--- config.mk ---
export PLATFORM = ihp-sg13g2
export DESIGN_NAME = rect_pulse_meter
export DESIGN_NICKNAME = d
export VERILOG_FILES = /design/src/rtl/rect_pulse_meter.sv
export SDC_FILE = /design/constraint.sdc
export NUM_CORES = 1
export LEC_CHECK = 0
export BUFFER_PORTS_ARGS = -buffer_cell sg13g2_buf_4
export CAP_MARGIN = 20
export CORE_ASPECT_RATIO = 1.5
export CORE_MARGIN = 20
export CORE_UTILIZATION = 28
export CTS_BUF_LIST = sg13g2_buf_16
export CTS_CLUSTER_SIZE = 7
export DETAILED_ROUTE_END_ITERATION = 7
export SYNTH_ARGS = -nofsm -noshare
export SYNTH_HDL_FRONTEND = slang
export SYNTH_SLANG_ARGS = --single-unit
--- constraint.sdc ---
create_clock -name clk -period 2.9 [get_ports clk]
set_input_delay 0 -clock clk [delete_from_list [all_inputs] [get_ports clk]]
set_output_delay 0 -clock clk [all_outputs]
set_load 0.01 [all_outputs]
--- src/rtl/rect_pulse_meter.sv ---
// Measures delay, high time, low time and period (in clk cycles) of a
// synchronised rectangular input, single-shot or continuously.
module rect_pulse_meter #(
    parameter int CNT_W       = 16,
    parameter int SYNC_STAGES = 2
) (
    input  logic             clk,
    input  logic             rst_n,
    input  logic             sig_in,
    input  logic             arm,
    input  logic             cont,
    input  logic             stop,
    output logic             busy,
    output logic             meas_valid,
    output logic [CNT_W-1:0] td,
    output logic [CNT_W-1:0] th,
    output logic [CNT_W-1:0] tl,
    output logic [CNT_W:0]   period,
    output logic             sat
);

    // state     | meaning
    // IDLE      | waiting for arm; outputs hold the last result
    // WAIT_RISE | counting delay until the first true rising edge
    // HIGH      | counting high time until the falling edge
    // LOW       | counting low time until the rising edge closing the period
    typedef enum logic [1:0] {IDLE, WAIT_RISE, HIGH, LOW} state_t;

    localparam logic [CNT_W-1:0] CNT_MAX = '1;
    localparam logic [CNT_W-1:0] CNT_ONE = {{(CNT_W-1){1'b0}}, 1'b1};

    logic [SYNC_STAGES-1:0] sync_q;
    logic                   s_d_q;
    logic                   s;
    logic                   rise;
    logic                   fall;

    state_t            state_q, state_d;
    logic              cont_q, cont_d;
    logic              first_q, first_d;
    logic [CNT_W-1:0]  td_cnt_q, td_cnt_d;
    logic [CNT_W-1:0]  hi_cnt_q, hi_cnt_d;
    logic [CNT_W-1:0]  lo_cnt_q, lo_cnt_d;
    logic [CNT_W-1:0]  td_hold_q, td_hold_d;
    logic [CNT_W-1:0]  th_hold_q, th_hold_d;
    logic              td_sat_q, td_sat_d;
    logic              hi_sat_q, hi_sat_d;
    logic              lo_sat_q, lo_sat_d;
    logic              th_sat_q, th_sat_d;
    logic [CNT_W-1:0]  td_q, td_d;
    logic [CNT_W-1:0]  th_q, th_d;
    logic [CNT_W-1:0]  tl_q, tl_d;
    logic [CNT_W:0]    period_q, period_d;
    logic              sat_q, sat_d;
    logic              valid_q, valid_d;

    assign s    = sync_q[SYNC_STAGES-1];
    assign rise = s & ~s_d_q;
    assign fall = ~s & s_d_q;

    always_ff @(posedge clk or negedge rst_n) begin
        if (!rst_n) begin
            sync_q <= '0;
            s_d_q  <= 1'b0;
        end else begin
            sync_q <= {sync_q[SYNC_STAGES-2:0], sig_in};
            s_d_q  <= s;
        end
    end

    always_ff @(posedge clk or negedge rst_n) begin
        if (!rst_n) begin
            state_q   <= IDLE;
            cont_q    <= 1'b0;
            first_q   <= 1'b0;
            td_cnt_q  <= '0;
            hi_cnt_q  <= '0;
            lo_cnt_q  <= '0;
            td_hold_q <= '0;
            th_hold_q <= '0;
            td_sat_q  <= 1'b0;
            hi_sat_q  <= 1'b0;
            lo_sat_q  <= 1'b0;
            th_sat_q  <= 1'b0;
            td_q      <= '0;
            th_q      <= '0;
            tl_q      <= '0;
            period_q  <= '0;
            sat_q     <= 1'b0;
            valid_q   <= 1'b0;
        end else begin
            state_q   <= state_d;
            cont_q    <= cont_d;
            first_q   <= first_d;
            td_cnt_q  <= td_cnt_d;
            hi_cnt_q  <= hi_cnt_d;
            lo_cnt_q  <= lo_cnt_d;
            td_hold_q <= td_hold_d;
            th_hold_q <= th_hold_d;
            td_sat_q  <= td_sat_d;
            hi_sat_q  <= hi_sat_d;
            lo_sat_q  <= lo_sat_d;
            th_sat_q  <= th_sat_d;
            td_q      <= td_d;
            th_q      <= th_d;
            tl_q      <= tl_d;
            period_q  <= period_d;
            sat_q     <= sat_d;
            valid_q   <= valid_d;
        end
    end

    always_comb begin
        state_d   = state_q;
        cont_d    = cont_q;
        first_d   = first_q;
        td_cnt_d  = td_cnt_q;
        hi_cnt_d  = hi_cnt_q;
        lo_cnt_d  = lo_cnt_q;
        td_hold_d = td_hold_q;
        th_hold_d = th_hold_q;
        td_sat_d  = td_sat_q;
        hi_sat_d  = hi_sat_q;
        lo_sat_d  = lo_sat_q;
        th_sat_d  = th_sat_q;
        td_d      = td_q;
        th_d      = th_q;
        tl_d      = tl_q;
        period_d  = period_q;
        sat_d     = sat_q;
        valid_d   = 1'b0;

        if (stop) begin
            state_d = IDLE;
        end else begin
            case (state_q)
                IDLE: begin
                    if (arm) begin
                        state_d   = WAIT_RISE;
                        cont_d    = cont;
                        first_d   = 1'b1;
                        td_cnt_d  = '0;
                        th_hold_d = '0;
                        td_sat_d  = 1'b0;
                        hi_sat_d  = 1'b0;
                        lo_sat_d  = 1'b0;
                        th_sat_d  = 1'b0;
                    end
                end
                WAIT_RISE: begin
                    if (rise) begin
                        td_hold_d = td_cnt_q;
                        hi_cnt_d  = CNT_ONE;
                        hi_sat_d  = 1'b0;
                        state_d   = HIGH;
                    end else begin
                        // Skipping the first cycle cancels the detector's extra cycle of latency.
                        first_d = 1'b0;
                        if (!first_q) begin
                            if (td_cnt_q == CNT_MAX) td_sat_d = 1'b1;
                            else                     td_cnt_d = td_cnt_q + CNT_ONE;
                        end
                    end
                end
                HIGH: begin
                    if (fall) begin
                        th_hold_d = hi_cnt_q;
                        th_sat_d  = hi_sat_q;
                        lo_cnt_d  = CNT_ONE;
                        lo_sat_d  = 1'b0;
                        state_d   = LOW;
                    end else if (hi_cnt_q == CNT_MAX) begin
                        hi_sat_d = 1'b1;
                    end else begin
                        hi_cnt_d = hi_cnt_q + CNT_ONE;
                    end
                end
                LOW: begin
                    if (rise) begin
                        valid_d  = 1'b1;
                        td_d     = td_hold_q;
                        th_d     = th_hold_q;
                        tl_d     = lo_cnt_q;
                        period_d = {1'b0, th_hold_q} + {1'b0, lo_cnt_q};
                        sat_d    = td_sat_q | th_sat_q | lo_sat_q;
                        th_sat_d = 1'b0;
                        lo_sat_d = 1'b0;
                        if (cont_q) begin
                            hi_cnt_d = CNT_ONE;
                            hi_sat_d = 1'b0;
                            state_d  = HIGH;
                        end else begin
                            state_d = IDLE;
                        end
                    end else if (lo_cnt_q == CNT_MAX) begin
                        lo_sat_d = 1'b1;
                    end else begin
                        lo_cnt_d = lo_cnt_q + CNT_ONE;
                    end
                end
                default: state_d = IDLE;
            endcase
        end
    end

    assign busy       = (state_q != IDLE);
    assign meas_valid = valid_q;
    assign td         = td_q;
    assign th         = th_q;
    assign tl         = tl_q;
    assign period     = period_q;
    assign sat        = sat_q;

endmodule

==> results.sh <==
export IMPL_status="complete, but fails checks"
export IMPL_failed_checks="fanout limit"
export IMPL_drc=0
export IMPL_ant_nets=0
export IMPL_finish_instance_area_sq_um=17200
export IMPL_clockBufferDepth=3
export IMPL_cts_htree_levels=5
export IMPL_synthCells=775
export IMPL_wire_per_inst_um=28.9
export IMPL_wire_length_of_the_first_global_routing_pass_um=40600
export IMPL_synth_sequential_area_ratio_pct=55.2
export IMPL_tritoncts="built"
export IMPL_critical_path_class="flip-flop to flip-flop"
export IMPL_initial_antenna_violation_count=0
export IMPL_ioPinCount=74
export IMPL_place_port_buffers=73
export IMPL_clock_fmax_ghz=0.432
export IMPL_first_global_vias=5854
export IMPL_min_path_type="primary input to flip-flop"
export IMPL_fanout_violations=1
export IMPL_finalWirelength_um=26200
export IMPL_fin_tns_setup_ns=0
export IMPL_cts_buffers=49
export IMPL_post_route_period_util_pct=79.8
export IMPL_p_per_area_nw_per_um2=380
export IMPL_rel_slew_slack_pct=82.1
export IMPL_rsz_0062_raised_after_global_routing="false"
export IMPL_layout_core_utilization_pct=35.1
export IMPL_design_die_area_sq_um=69900
export IMPL_routed_via_density=6.43
export IMPL_synth_top_cell_area_share_pct=55.2
export IMPL_wl_metal4_um=872
export IMPL_antenna_diode_count=0
export IMPL_max_stage_delay_ns=0.26
export IMPL_dieHeight_um=314
export IMPL_path_buf_inv=2
export IMPL_cts_root_buffer="buf_16"
export IMPL_gr_usage_total_pct=5.08
export IMPL_fillCellCount=3053
export IMPL_dp_hpwl_um=20100
export IMPL_layout_nets=913
export IMPL_floorplan_initialDensity_pct=28.6
export IMPL_setup_violations_final=0
export IMPL_worst_setup_hold_path_clk_slew_ns=0.02
export IMPL_layoutNonFillerInstCount=907
export IMPL_arrival_ns=2.47
export IMPL_dp_cells=851
export IMPL_worst_path_max_delay_cell="and4_1"
export IMPL_sink_count_of_the_clock_tree=158
export IMPL_synth_yosys_warnings=1
export IMPL_ys_top_cells_by_area="dfrbpq_1 55%, mux2_1 8.2%, o21ai_1 7.5%"
export IMPL_cts_resized=0
export IMPL_number_of_well_taps=0
export IMPL_area_delta_synth_final_pct=22.7
export IMPL_cp_data_required_time_ns=3.06
export IMPL_via_count=5831
export IMPL_power_ir_vdd_worst_mv=7.99
export IMPL_grt_overflow_total=0
export IMPL_critical_path_top_delay_family="simple AND/OR/NAND/NOR gates"
export IMPL_category_of_the_worst_setup_path_launch_point="flip-flop"
export IMPL_post_cts_setup_buffer_count=0
export IMPL_max_cap_violations=0
export IMPL_synthDistinctLibCells=32
export IMPL_mappedNetlistNets=781
export IMPL_timing_critical_path_fanout_max=7
export IMPL_cp_cell_sequence="and4_1 > and4_1 > and4_1 > and4_1 > and2_2 > nand3_1 > a21oi_1 > nand2b_2 > buf_1 > nor2_2 > buf_1 > nand3_1 > o21ai_1"
export IMPL_synth_seq_cells=158
export IMPL_drt_iter0_markers=351
export IMPL_p_leak_nw=2120
export IMPL_worst_skew_pair_late_latency_ns=0.29
export IMPL_post_route_min_period_ns=2.32
export IMPL_routabilityCongestion=0.480
export IMPL_report_final_hold_viol_count=0
export IMPL_max_slew_worst_pin_slew_ns=0.448
export IMPL_final_max_slew_violation_count=0
export IMPL_route_layer_metal2_wl_um=15100
export IMPL_mappedNetlistArea_sq_um=14000
export IMPL_cts_hold_fix_buffers=5
export IMPL_timing_critical_path_to_type="flip-flop"
export IMPL_dpl_instance_area_sq_um=14900
export IMPL_rows=71
export IMPL_finalClockSkew_ns=0.00854
export IMPL_cpMostUsedCell="and4_1"
export IMPL_pin_count_of_the_biggest_net_entering_global_routing=17
export IMPL_synthesis_area_per_instance_sq_um=18.1
export IMPL_multiInputGateArea_sq_um=5360
export IMPL_final_layout_size_suffix_gt1_share_pct=14.4
export IMPL_synth_area_leader_cell="dfrbpq_1"
export IMPL_seqCellArea_sq_um=7740
export IMPL_dr_wl_metal3_um=10200
export IMPL_core_area_sq_um=49000
export IMPL_first_pass_iters=5
export IMPL_floorplan_die_width_um=223
cell families after synthesis:
group                     count (synthesis)  share of synthesized area [%]
and+or+nand+nor                         240                           15.0
AOI/OAI and AO/OA                       176                           11.8
DFF                                     158                           55.2
buffers and inverters                   106                           6.54
muxes                                    63                           8.15
xor gates and xnor gates                 32                           3.31
per-stage QoR:
stage / hold slack, ns / worst slack (ns) / power [mW]
after floorplan: 0.0322 / 0.895 / 3.17
after global placement: 0.0923 / 0.702 / 3.24
after detailed placement: 0.0919 / 0.623 / 3.25
after CTS: 0.150 / 0.626 / 6.58
after global routing: 0.144 / 0.428 / 6.70
final: 0.184 / 0.585 / 6.55
final timing paths:
kind	start	endpoint	slack, ns	cells past startpoint
max	hi_cnt_q[1]$_DFFE_PN0P_	hi_cnt_q[8]$_DFFE_PN0P_	0.58	13
min	sig_in	sync_q[0]$_DFF_PN0_	0.18	2
max reg2reg	hi_cnt_q[1]$_DFFE_PN0P_	hi_cnt_q[8]$_DFFE_PN0P_	0.58	13
min reg2reg	sync_q[0]$_DFF_PN0_	sync_q[1]$_DFF_PN0_	0.20	0
max in group asynchronous	rst_n	td_hold_q[9]$_DFFE_PN0P_	1.71	6
min in group asynchronous	rst_n	th[14]$_DFFE_PN0P_	0.32	2
layout make-up:
type | count | area share, %
Clock inverter | 2 | 0.0633
Multi-Input combinational cell | 511 | 31.2
Inverter | 36 | 1.14
Clock buffer | 49 | 12.9
Timing Repair Buffer | 151 | 9.72
Sequential cell | 158 | 45.0
per-layer routing:
layer / GRT usage [%] / up-vias / part of all wire [%]
Metal1: - / 3034 / -
Metal2: 13.8 / 2648 / 58
Metal3: 7.12 / 145 / 39
Metal4: 0.0992 / 4 / 3.3
Metal5: 0 / - / 0.12
cell usage in the layout (no fill, tap or decap):
cell type        n
nor2_2           3
dfrbpq_1       158
nor4_1           4
mux2_1          63
buf_1           72
and3_1           6
buf_16          49
a21o_1           6
a22oi_1         19
xor2_1          10
nand2b_1        11
and4_1          10
or3_1            1
nand2_2          2
inv_1           38
buf_4           73
nand4_1          4
nor3_1          14
nand3b_1         3
o21ai_1        116
nand3_1         33
nand2b_2         1
dlygate4sd3_1    5
nor2_1          49
and2_1          16
or2_1            7
a21oi_1         34
nor2b_1         10
a221oi_1         1
xnor2_1         22
buf_2            1
and2_2           2
nand2_1         64
power by group:
| group | switching [mW] | total (mW) | internal, mW |
|---|---|---|---|
| clock | 0.868 | 3.32 | 2.45 |
| combinational | 0.113 | 0.180 | 0.0664 |
| sequential | 0.0344 | 3.05 | 3.02 |
| total | 1.02 | 6.55 | 5.53 |
registers in the layout, indices dropped and copies added (netlist names), 2 cells and up:
| register | cells |
|---|---|
| td_cnt_q | 16 |
| td | 16 |
| td_hold_q | 16 |
| lo_cnt_q | 16 |
| th | 16 |
| period | 17 |
| tl | 16 |
| sync_q | 2 |
| state_q | 2 |
| hi_cnt_q | 16 |
| th_hold_q | 16 |
Yosys cell counts:
| master | count |
|---|---|
| a21o_1 | 6 |
| a21oi_1 | 34 |
| a221oi_1 | 1 |
| a22oi_1 | 19 |
| and2_1 | 16 |
| and2_2 | 2 |
| and3_1 | 6 |
| and4_1 | 10 |
| buf_1 | 45 |
| buf_2 | 11 |
| buf_4 | 4 |
| buf_8 | 10 |
| dfrbpq_1 | 158 |
| inv_1 | 36 |
| mux2_1 | 63 |
| nand2_1 | 64 |
| nand2_2 | 2 |
| nand2b_1 | 11 |
| nand2b_2 | 1 |
| nand3_1 | 33 |
| nand3b_1 | 3 |
| nand4_1 | 4 |
| nor2_1 | 49 |
| nor2_2 | 3 |
| nor2b_1 | 10 |
| nor3_1 | 14 |
| nor4_1 | 4 |
| o21ai_1 | 116 |
| or2_1 | 7 |
| or3_1 | 1 |
| xnor2_1 | 22 |
| xor2_1 | 10 |
(Power assumes the default switching activity.)
